**config.mk**
```make
export PLATFORM = asap7
export DESIGN_NAME = hazard_detection_unit
export DESIGN_NICKNAME = d
export VERILOG_FILES = /design/src/rtl/hazard_detection_unit.sv
export SDC_FILE = /design/constraint.sdc
export NUM_CORES = 1
export LEC_CHECK = 0
export BUFFER_PORTS_ARGS = -buffer_cell BUFx4_ASAP7_75t_R
export CAP_MARGIN = 40
export CORE_MARGIN = 1.2
export CORE_UTILIZATION = 40
export CORNER = BC
export CTS_CLUSTER_SIZE = 24
export DETAILED_ROUTE_END_ITERATION = 8
export PLACE_DENSITY = 0.79
export SETUP_SLACK_MARGIN = 5.0
export SYNTH_ARGS = -nofsm -noshare
export SYNTH_HDL_FRONTEND = slang
export SYNTH_SLANG_ARGS = --single-unit
```
**constraint.sdc**
```tcl
# times in ps, capacitances in fF
create_clock -name clk -period 150 [get_ports clk]
set_input_delay 15 -clock clk [delete_from_list [all_inputs] [get_ports clk]]
set_output_delay 15 -clock clk [all_outputs]
set_load 0.5 [all_outputs]
```
**src/rtl/hazard_detection_unit.sv**
```systemverilog
// Pipeline hazard detection: branch flush, scalar load-use stall and multi-cycle vector load stall.
// Optional HAZARD_STATS_EN adds a saturating stall-cycle counter with synchronous clear.
module hazard_detection_unit #(
    parameter int unsigned VEC_LOAD_STALL = 3
) (
    input  logic       clk,
    input  logic       rst_n,
    input  logic [4:0] rs1_decode,
    input  logic [4:0] rs2_decode,
    input  logic [4:0] rd_execute,
    input  logic       read_memory_enable_execute,
    input  logic       vector_load_execute,
    input  logic       branch_taken_execute,
`ifdef HAZARD_STATS_EN
    input  logic       stats_clear,
    output logic [15:0] stall_cycle_count,
`endif
    output logic       stall_fetch,
    output logic       stall_decode,
    output logic       flush_decode,
    output logic       flush_execute,
    output logic       busy
);

    typedef enum logic [0:0] {StIdle, StVecStall} state_e;

    state_e     state_q, state_d;
    logic [3:0] cnt_q, cnt_d;
    logic       match;

    assign match = (rd_execute == rs1_decode) || (rd_execute == rs2_decode);

    always_ff @(posedge clk or negedge rst_n) begin
        if (!rst_n) begin
            state_q <= StIdle;
            cnt_q   <= 4'd0;
        end else begin
            state_q <= state_d;
            cnt_q   <= cnt_d;
        end
    end

    always_comb begin
        state_d = state_q;
        cnt_d   = cnt_q;
        unique case (state_q)
            StIdle: begin
                if (!branch_taken_execute && vector_load_execute && match
                    && (VEC_LOAD_STALL > 1)) begin
                    state_d = StVecStall;
                    cnt_d   = 4'(VEC_LOAD_STALL - 1);
                end
            end
            StVecStall: begin
                // Execute holds a bubble here, so its inputs cannot re-trigger or reload.
                cnt_d = cnt_q - 4'd1;
                if (cnt_q == 4'd1) begin
                    state_d = StIdle;
                end
            end
            default: begin
                state_d = StIdle;
                cnt_d   = 4'd0;
            end
        endcase
    end

    always_comb begin
        stall_fetch   = 1'b0;
        stall_decode  = 1'b0;
        flush_decode  = 1'b0;
        flush_execute = 1'b0;
        busy          = 1'b0;
        unique case (state_q)
            StIdle: begin
                if (branch_taken_execute) begin
                    flush_decode  = 1'b1;
                    flush_execute = 1'b1;
                end else if ((vector_load_execute || read_memory_enable_execute) && match) begin
                    stall_fetch   = 1'b1;
                    stall_decode  = 1'b1;
                    flush_execute = 1'b1;
                end
            end
            StVecStall: begin
                stall_fetch   = 1'b1;
                stall_decode  = 1'b1;
                flush_execute = 1'b1;
                busy          = 1'b1;
            end
            default: begin
                busy = 1'b0;
            end
        endcase
    end

`ifdef HAZARD_STATS_EN
    always_ff @(posedge clk or negedge rst_n) begin
        if (!rst_n) begin
            stall_cycle_count <= 16'd0;
        end else if (stats_clear) begin
            stall_cycle_count <= 16'd0;
        end else if (stall_decode && (stall_cycle_count != 16'hFFFF)) begin
            stall_cycle_count <= stall_cycle_count + 16'd1;
        end
    end
`endif

endmodule

```
# Yosys cells after proc, flatten, opt, wreduce, memory -nomap -nowiden
# Cells that the tools add are included.
# op_classes
n_addsub,1
mul,0
n_div,0
n_lt_le_gt_ge,0
n_eq_ne,4
shift,0
n_mux,13
n_bitwise,1
reduce_logical,6
# op_table
op,n
$eq 5x5->1,2
$mux 1,8
$pmux 4 s2,1
$pmux 1 s2,3
$eq 4x1->1 const B,1
$mux 4,1
$sub 4x1->4 const B,1
$logic_and 1x1->1,3
$logic_or 1x1->1,2
$ne 2x2->1 const B,1
$logic_not 1->1,1
$not 1->1,1
# word_totals
reg_bits,5
latch_bits,0
ramBits,0
romBits,0
inputBits,20
out_inout_bits,5
word_cells,27
n_memories,0

# Depth between registers and ports, before layout
# Gate-level depths: netlist of the first run.
# depth
ltp_word,6
depth_mapped,5
mapped_depth_nobuf,4

# Least setup slack after synthesis of the first run
# OpenSTA, ideal clock, no wires.
# synth_path
path_kind,flip-flop to output port
startpoint,register state_q
endpoint,output stall_fetch
arrival_time_ps,118.3
required_ps,135.0
path_slack_ps,16.7
stages_incl_launch_ff,5
path_cell_list,DFFASRHQNx1 -> INVx2 -> AO221x2 -> OA21x2 -> BUFx2
# synth_between
elab_chain_cells,2
# synth_rtl
element,line_no,rtl
"start, declared",27,"state_e state_q, state_d;"
"start signal, assigned",35,state_q <= StIdle;
"start signal, assigned",38,state_q <= state_d;
$not 1->1,n/a,
$pmux 1 s2 *,n/a,
"end, declared",18,"output logic stall_fetch,"
# Every way passes the cells marked *; elsewhere a longest branch is shown, timed or not.

# Worst setup path in the final report of the first run
# layout_path
startpoint,input rd_execute[1]
endpoint,output flush_execute
# layout_between
elab_chain_cells,6
word_cells_on_any_way,7
classes_between,eq/ne: 2; mux: 3; reduce/logical: 2
# layout_rtl
element,line_no,rtl
"start, declared",10,"input logic [4:0] rd_execute,"
$eq 5x5->1,31,assign match = (rd_execute == rs1_decode) || (rd_execute == rs2_decode);
$logic_or 1x1->1 *,31,
$logic_and 1x1->1 *,79,end else if ((vector_load_execute || read_memory_enable_execute) && match) begin
$mux 1 *,79,
$mux 1 *,76,if (branch_taken_execute) begin
$pmux 1 s2 *,74,unique case (state_q)
"end, declared",21,"output logic flush_execute,"
# Marks and branches as above.

==> flow_metrics.env, run 1 <==
export IMPL_ys_ff_latch=5
export IMPL_cp_startpoint="rd_execute[1]"
export IMPL_hp_class="in -> async"
export IMPL_core_area_um2=15.3
export IMPL_cts_max_level=1
export IMPL_ys_types=22
export IMPL_synth_top_area_share_pct=28.2
export IMPL_drive_gt1_share_pct=64.6
export IMPL_fin_area_um2=10.9
export IMPL_vias_per_cell=4.95
export IMPL_grt_max_degree=6
export IMPL_finalClockSkew_ps=0.900
export IMPL_gr_total_overflow=0
export IMPL_dr_pass1_iters=2
export IMPL_synthTopCellsByCount="8 x XNOR2x2, 5 x DFFASRHQNx1"
export IMPL_port_buffers=24
export IMPL_clk_pin_slew_ps=9
export IMPL_min_period_over_period_pct=101
export IMPL_fillers=89
export IMPL_timing_final_ws_setup_ps=-1.21
export IMPL_end_kind="output pin"
export IMPL_syn_inst=46
export IMPL_wire_per_inst_um=1.22
export IMPL_violations="setup timing"
export IMPL_seq_power_share_pct=24.1
export IMPL_cts_sinks=5
export IMPL_routabilityCongestion=0.468
export IMPL_synth_flop_cell="DFFASRHQNx1"
export IMPL_ant_nets=0
export IMPL_yosysWarnings=1
export IMPL_track_usage_pct=4.71
export IMPL_synth_most_common_cell="XNOR2x2"
export IMPL_r2r_setup_slack_ps=22
export IMPL_finalSetupViolCount=3
export IMPL_peakVddDrop_mv=11.6
export IMPL_start_util_pct=43.9
export IMPL_slew_headroom_pct=89.2
export IMPL_cap_violations=0
export IMPL_worst_r2r_path_depth=4
export IMPL_p_int_uw=295
export IMPL_yosysTopAreaCell="DFFASRHQNx1"
export IMPL_fin_crit_ps=151
export IMPL_area_growth_pct=61.8
export IMPL_rows=14
export IMPL_worstSetupStartpointType="primary input"
export IMPL_combPwrFrac_pct=63.4
export IMPL_ioPinCount=25
export IMPL_die_h_um=6.50
export IMPL_synth_area_um2=6.72
export IMPL_cts_tree="built"
export IMPL_place_area_um2=10.3
export IMPL_ys_seq_area_share_pct=28.2
export IMPL_tightest_slew_ps=34.6
export IMPL_nNetsFinal=103
export IMPL_rsz0062_at_grt="true"
export IMPL_drt_total_wl_um=134
export IMPL_diodes=0
export IMPL_holdWs_ps=10.6
export IMPL_drtIter0Drc=12
export IMPL_drc_errors=0
export IMPL_power_switching_share_pct=33.2
export IMPL_r2r_start="state_q"
export IMPL_synth_area_top_cells="DFFASRHQNx1 28%, XNOR2x2 19%, XNOR2x1 7.8%, OAI21x1 5.2%, AND4x1 4.6%"
export IMPL_clock_latency_ps=26
export IMPL_hold_viol_final=0
export IMPL_ys_async_sr_fraction_pct=100
export IMPL_outcome="finished, violations left"
export IMPL_worst_setup_path_type="in -> out"
export IMPL_die_x_um=6.50
export IMPL_vias=545
export IMPL_dp_hpwl_um=126
export IMPL_powerDensity_nw_per_um2=40700
export IMPL_clock_root_buffer="BUFx2"
export IMPL_required_ps=135
export IMPL_r2r_end="cnt_q[2]"
export IMPL_cts_buffers=3
export IMPL_die_area_um2=42.2
export IMPL_crit_end="flush_execute"
export IMPL_p_switching_uw=147
export IMPL_syn_area_per_cell_um2=0.146
export IMPL_finalMaxSlewViolations=0
export IMPL_p_leak_nw=6.52
export IMPL_grt_first_pass_wirelength_um=240
export IMPL_utilization_pct=71.0
export IMPL_p_clk_share_pct=12.6
export IMPL_fmax_ghz=6.61
export IMPL_crit_arrival_ps=136
export IMPL_clock_path_buffers=2
export IMPL_cp_max_fo=2
export IMPL_grt_pass1_vias=597
-- sequential cells by signal, summed over array words and instances, names as in the netlist --
signal   count
state_q      1
cnt_q        4
-- power groups by stage --
stage,sequential (mW),clock [mW],combinational [mW]
2_1_floorplan,0.112,0,0.182
3_3_place_gp,0.107,0,0.267
3_5_place_dp,0.108,0,0.270
4_1_cts,0.107,0.0563,0.278
5_1_grt,0.109,0.0606,0.294
6_report,0.106,0.0556,0.281
-- area by class of cell --
| type | instances | area (um^2) | area share (%) |
|---|---|---|---|
| multi-input cells | 33 | 4.30 | 39.5 |
| flip-flops and latches | 5 | 1.90 | 17.4 |
| clock buffers | 4 | 0.292 | 2.68 |
| well taps | 28 | 0.816 | 7.51 |
| tie cells | 5 | 0.219 | 2.01 |
| repair buffers | 31 | 3.16 | 29.1 |
| inverters | 4 | 0.190 | 1.74 |
-- metrics by stage --
stage / TNS (ps) / setup WS [ps] / instances / power [mW]
after detailed placement: -14.3 / -5.98 / 104 / 0.378
after CTS: -7.51 / -2.86 / 110 / 0.441
final: -3.15 / -1.21 / 110 / 0.443
after global placement: -12.0 / -5.27 / 104 / 0.374
after global routing: -22.2 / -7.68 / 110 / 0.463
after floorplan: 0 / 16.7 / 50 / 0.294
-- critical path, stage by stage --
cell and delay (ps):
BUFx4 16, XNOR2x2 25, OA211x2 27, AO221x2 24, OR2x2 18, BUFx6f 11
-- how the worst min path moves through the flow --
stage,startpoint,end,slack [ps],depth (start not counted)
3_5_place_dp,rst_n,cnt_q[3],15,1
5_1_grt,rst_n,cnt_q[3],9,3
2_1_floorplan,rst_n,cnt_q[0],-2,0
6_report,rst_n,cnt_q[3],11,3
3_3_place_gp,rst_n,cnt_q[3],15,1
4_1_cts,rst_n,cnt_q[3],10,3
-- cell usage in the layout, fill, tap and decap left out --
cell,synthesis,layout
OAI21x1,3,3
AOI21x1,1,1
INVx1,3,3
AO221x2,1,1
OA21x2,2,2
BUFx2,2,6
AND2x2,1,1
OA22x2,1,1
AND4x1,3,3
XOR2x2,1,1
NAND2x1,1,1
INVx2,1,1
DFFASRHQNx1,5,5
XNOR2x1,3,3
OR2x2,1,1
AND3x1,3,3
AO221x1,1,1
TIEHIx1,1,5
BUFx3,0,5
BUFx4,0,21
OAI22x1,1,1
OA211x2,2,2
XNOR2x2,8,8
BUFx6f,1,3
-- per-layer routing --
metal	routed length, um	track usage, %
M2	41	7.56
M3	58	7.83
M4	16	3.60
M5	18	4.82
M6	0	0
M7	0	0
-- timing repair --
| item | in CTS | in global routing |
|---|---|---|
| hold buffers | 2 | 0 |
| setup buffers | 0 | 0 |
| pin swaps | 1 | 1 |
| hold endpoints to repair | 5 | 0 |
| resized for setup | 4 | 2 |
| setup endpoints to repair | 3 | 3 |
-- logic make-up (layout without fill, tap and decap cells) --
group / Yosys count / count (layout) / share of synthesized area [%]
other cells: 1 / 5 / 0.651
compound gates: 12 / 12 / 22.3
buf+inv: 7 / 39 / 7.16
xor+xnor: 12 / 12 / 29.3
flops: 5 / 5 / 28.2
simple gates: 9 / 9 / 12.4
(Power assumes the default switching activity.)
==> run 2: changes to the inputs <==
SLEW_MARGIN = 20   (was unset)
clock period = 160 ps   (was 150 ps; I/O delays follow)
==> run 2 against run 1 <==
  * The run now ends clean
  * Flip-flop and latch count unchanged
  * Utilization decreased by 1.6 points
  * Critical path depth unchanged
  * Combinational power decreased by 16%
  * Sequential share of layout area increased by 0.41 points
  * Largest power group unchanged
  * Sequential power about the same
  * Clock power decreased by 6.8%
  * Critical path type unchanged
==> flow_metrics.env, run 2 (synthesis results as in run 1) <==
export IMPL_cp_common_cell="BUFx4"
export IMPL_area_growth_pct=58.1
export IMPL_dr_pass1_iters=2
export IMPL_hp_class="in -> async"
export IMPL_nNetsFinal=101
export IMPL_routabilityCongestion=0.470
export IMPL_hold_viol_final=0
export IMPL_path_cells="BUFx4 -> XNOR2x2 -> OA211x2 -> AO221x2 -> OA21x2 -> BUFx4"
export IMPL_cap_violations=0
export IMPL_crit_arrival_ps=139
export IMPL_die_h_um=6.50
export IMPL_ioPinCount=25
export IMPL_multi_input_area_um2=4.30
export IMPL_r2r_setup_slack_ps=21
export IMPL_largest_register="cnt_q"
export IMPL_rows=14
export IMPL_fin_crit_ps=155
export IMPL_clock_latency_ps=26
export IMPL_vias_per_cell=4.85
export IMPL_required_ps=144
export IMPL_wl_m2_um=42
export IMPL_track_usage_pct=4.51
export IMPL_slew_headroom_pct=88.0
export IMPL_utilization_pct=69.4
export IMPL_clock_root_buffer="BUFx2"
export IMPL_p_leak_nw=6.28
export IMPL_drive_gt1_share_pct=63.7
export IMPL_powerDensity_nw_per_um2=37000
export IMPL_grt_first_pass_wirelength_um=231
export IMPL_wl_m4_um=14
export IMPL_clk_pin_slew_ps=9
export IMPL_max_stage_delay_ps=25
export IMPL_drc_errors=0
export IMPL_end_kind="output pin"
export IMPL_m3_length_um=52
export IMPL_cts_sinks=5
export IMPL_cts_tree="built"
export IMPL_worstSetupStartpointType="primary input"
export IMPL_crit_end="stall_decode"
export IMPL_min_period_over_period_pct=96.8
export IMPL_fin_area_um2=10.6
export IMPL_drt_total_wl_um=131
export IMPL_die_area_um2=42.2
export IMPL_ant_nets=0
export IMPL_grt_max_degree=7
export IMPL_cts_buffers=3
export IMPL_cp_slowest_cell="XNOR2x2"
export IMPL_outcome="finished, final reports clean"
export IMPL_r2r_end="cnt_q[1]"
export IMPL_cts_max_level=1
export IMPL_vias=524
export IMPL_tightest_slew_ps=38.4
export IMPL_fmax_ghz=6.46
export IMPL_worst_r2r_path_depth=4
export IMPL_final_common_cell="BUFx4"
export IMPL_largest_reg_flops=4
export IMPL_finalMaxSlewViolations=0
export IMPL_wire_per_inst_um=1.21
export IMPL_place_area_um2=10.0
export IMPL_r2r_start="state_q"
export IMPL_grt_pass1_vias=565
export IMPL_largestRegisters="cnt_q: 4 flops, state_q: 1 flops"
export IMPL_drtIter0Drc=2
export IMPL_worst_setup_path_type="in -> out"
export IMPL_cp_startpoint="rd_execute[4]"
export IMPL_die_x_um=6.50
export IMPL_peakVddDrop_mv=10.4
export IMPL_cp_max_fo=2
export IMPL_dp_hpwl_um=116
export IMPL_finalPower_uw=393
export IMPL_rsz0062_at_grt="true"
export IMPL_seq_area_um2=1.90
export IMPL_core_area_um2=15.3
export IMPL_finalClockSkew_ps=1.23
export IMPL_port_buffers=24
export IMPL_fillers=106
export IMPL_finalSetupTns_ps=0
export IMPL_start_util_pct=43.9
export IMPL_holdWs_ps=11.8
export IMPL_finalSetupViolCount=0
export IMPL_gr_total_overflow=0
export IMPL_diodes=0
export IMPL_layout_common_cells="22 x BUFx4, 8 x XNOR2x2, 6 x BUFx2"
export IMPL_clock_path_buffers=2
==> run 2: cell types whose count changed in the layout (fill, tap and decap cells not counted), sizes merged <==
cell and change:
BUF -2
==> run 2: repair_timing <==
action                                  CTS  global route
hold buffers                              2             0
resized for setup                         1             2
setup buffers                             1             0
endpoints found under the setup margin    3             3
gates cloned                              0             0
endpoints found under the hold margin     5             0
pin swaps                                 5             4
==> run 2: metrics by stage <==
step,worst slack (ps),cells
detailed placement,2.10,101
global placement,2.72,101
finish,5.18,108
floorplan,25.7,50
global route,2.20,108
CTS,3.17,108
==> run 2: layer usage <==
metal | vias to the layer above | share of wire (%) | global-route usage [%]
M3 | 38 | 40 | 7.07
M2 | 254 | 32 | 7.42
M4 | 16 | 11 | 3.30
M6 | 0 | 0 | 0
M5 | 0 | 16 | 5.13
M1 | 216 | - | -
M7 | - | 0 | 0
==> run 2: how the worst min path moves through the flow <==
stage / from / endpoint / cells past startpoint
2_1_floorplan: rst_n / cnt_q[0] / 0
3_3_place_gp: rst_n / cnt_q[3] / 1
3_5_place_dp: rst_n / cnt_q[3] / 1
4_1_cts: rst_n / cnt_q[3] / 3
5_1_grt: rst_n / cnt_q[3] / 3
6_report: rst_n / cnt_q[3] / 3
==> run 2: worst max-delay path, delay by kind of cell <==
| family | cells | cell delay, ps |
|---|---|---|
| AO/OA/AOI/OAI | 3 | 63 |
| buffers and inverters | 2 | 34 |
| XOR/XNOR | 1 | 25 |
==> run 2: power by group <==
group / switching [mW] / leakage (nW) / internal, mW
Sequential: 0.0248 / 0.576 / 0.0801
Clock: 0.0191 / 0.174 / 0.0327
Combinational: 0.0890 / 5.53 / 0.148
==> run 2: area by class of cell <==
type | count | share of cell area, %
Multi-Input combinational cell | 33 | 40.5
Tie cell | 5 | 2.06
Clock buffer | 4 | 2.74
Tap cell | 28 | 7.68
Sequential cell | 5 | 17.8
Inverter | 4 | 1.78
Timing Repair Buffer | 29 | 27.4
==> run 3: changes to the inputs <==
BUFFER_PORTS_ARGS = -buffer_cell BUFx2_ASAP7_75t_R   (was -buffer_cell BUFx4_ASAP7_75t_R)
==> run 3 against run 2 <==
  * Final area down 6.7%
  * Sequential power about the same
  * Critical path type is now reg -> out
  * Worst hold slack worse by 4.8 ps
  * Setup slack better by 2.7 ps
  * Via count up 5.9%
  * Clock skew about the same
  * Clock power up 2%
  * Utilization down 4.7 points
  * Total power down 4.0%
  * Critical path depth down 2
==> flow_metrics.env, run 3 (synthesis results as in run 1) <==
export IMPL_outcome="finished, final reports clean"
export IMPL_clock_root_buffer="BUFx2"
export IMPL_fmax_ghz=6.57
export IMPL_finalClockSkew_ps=1.24
export IMPL_r2r_setup_slack_ps=34
export IMPL_fin_crit_ps=152
export IMPL_die_x_um=6.50
export IMPL_drtIter0Drc=7
export IMPL_r2r_start="cnt_q[2]"
export IMPL_seq_area_um2=1.90
export IMPL_cp_max_fo=3
export IMPL_track_usage_pct=4.47
export IMPL_cts_sinks=5
export IMPL_cts_buffers=3
export IMPL_rsz0062_at_grt="true"
export IMPL_vias=555
export IMPL_gr_total_overflow=0
export IMPL_clock_path_buffers=2
export IMPL_fillers=98
export IMPL_powerDensity_nw_per_um2=38100
export IMPL_drt_total_wl_um=138
export IMPL_clk_pin_slew_ps=9
export IMPL_cp_startpoint="state_q"
export IMPL_worst_setup_path_type="reg -> out"
export IMPL_layout_common_cells="27 x BUFx2, 8 x XNOR2x2, 6 x BUFx3"
export IMPL_ioPinCount=25
export IMPL_cap_violations=0
export IMPL_die_area_um2=42.2
export IMPL_crit_arrival_ps=136
export IMPL_finalSetupTns_ps=0
export IMPL_dr_pass1_iters=2
export IMPL_vias_per_cell=5.14
export IMPL_slew_headroom_pct=88.2
export IMPL_grt_first_pass_wirelength_um=236
export IMPL_nNetsFinal=101
export IMPL_die_h_um=6.50
export IMPL_largest_register="cnt_q"
export IMPL_tightest_slew_ps=37.9
export IMPL_largest_reg_flops=4
export IMPL_multi_input_area_um2=4.30
export IMPL_min_period_over_period_pct=95.1
export IMPL_hold_viol_final=0
export IMPL_holdWs_ps=7.08
export IMPL_r2r_end="cnt_q[3]"
export IMPL_finalSetupViolCount=0
export IMPL_core_area_um2=15.3
export IMPL_hp_class="in -> async"
export IMPL_required_ps=144
export IMPL_grt_max_degree=6
export IMPL_routabilityCongestion=0.481
export IMPL_worst_r2r_path_depth=3
export IMPL_peakVddDrop_mv=9.50
export IMPL_clock_latency_ps=27
export IMPL_drc_errors=0
export IMPL_finalMaxSlewViolations=0
export IMPL_diodes=0
export IMPL_end_kind="output pin"
export IMPL_cts_tree="built"
export IMPL_area_growth_pct=47.5
export IMPL_ant_nets=0
export IMPL_final_common_cell="BUFx2"
export IMPL_dp_hpwl_um=121
export IMPL_drive_gt1_share_pct=63.7
export IMPL_rows=14
export IMPL_worstSetupStartpointType="register"
export IMPL_wire_per_inst_um=1.28
export IMPL_largestRegisters="cnt_q: 4 flops, state_q: 1 flops"
export IMPL_cts_max_level=1
export IMPL_start_util_pct=43.9
export IMPL_p_leak_nw=5.50
export IMPL_grt_pass1_vias=604
export IMPL_port_buffers=24
==> run 3: stage by stage <==
| step | area [um^2] | cells | util [%] | worst slack, ps | power (mW) |
|---|---|---|---|---|---|
| after floorplan | 6.90 | 50 | - | 25.7 | 0.276 |
| final | 9.91 | 108 | 64.8 | 7.87 | 0.378 |
| after global placement | 9.35 | 101 | 61.0 | 10.3 | 0.312 |
| after global routing | 9.91 | 108 | 64.8 | 3.71 | 0.396 |
| after CTS | 9.87 | 108 | 64.5 | 7.69 | 0.376 |
| after detailed placement | 9.35 | 101 | 61.0 | 9.90 | 0.315 |
==> run 3: power breakdown <==
part / switching [mW] / total [mW] / internal [mW]
Clock: 0.0199 / 0.0527 / 0.0327
Sequential: 0.0253 / 0.105 / 0.0801
Combinational: 0.0880 / 0.220 / 0.132
==> run 3: layer usage <==
| metal | routed length, um | part of all wire [%] | track usage (%) | up-vias |
|---|---|---|---|---|
| M7 | 0 | 0 | 0 | - |
| M1 | - | - | - | 217 |
| M2 | 44 | 32 | 7.66 | 282 |
| M4 | 15 | 11 | 3.00 | 14 |
| M3 | 62 | 45 | 7.76 | 42 |
| M5 | 16 | 12 | 4.00 | 0 |
| M6 | 0 | 0 | 0 | 0 |
==> run 3: how the worst max path moves through the flow <==
| stage | endpoint | cells past startpoint |
|---|---|---|
| 6_report | flush_execute | 4 |
| 5_1_grt | flush_execute | 4 |
| 4_1_cts | flush_execute | 4 |
| 3_5_place_dp | flush_execute | 6 |
| 3_3_place_gp | flush_execute | 6 |
| 2_1_floorplan | stall_fetch | 4 |
==> run 3: area by class of cell <==
| cell class | instances | area share, % |
|---|---|---|
| sequential | 5 | 19.1 |
| tap | 28 | 8.24 |
| clock buffer | 4 | 2.94 |
| inverter | 4 | 1.91 |
| multi-input combinational | 33 | 43.4 |
| tie | 5 | 2.21 |
| timing repair buffer | 29 | 22.2 |
==> run 3: repair_timing <==
item | in CTS | in global routing
pin swaps | 0 | 1
gates resized for setup | 0 | 3
hold endpoints to repair | 5 | 0
setup endpoints to repair | 3 | 3
hold buffers | 2 | 0
gates cloned | 0 | 0
setup buffers | 1 | 0
==> run 3: worst max-delay path: stages (launching register included) <==
cell	delay, ps
DFFASRHQNx1	45
INVx2	9
AO221x2	27
OR2x2	17
BUFx3	12
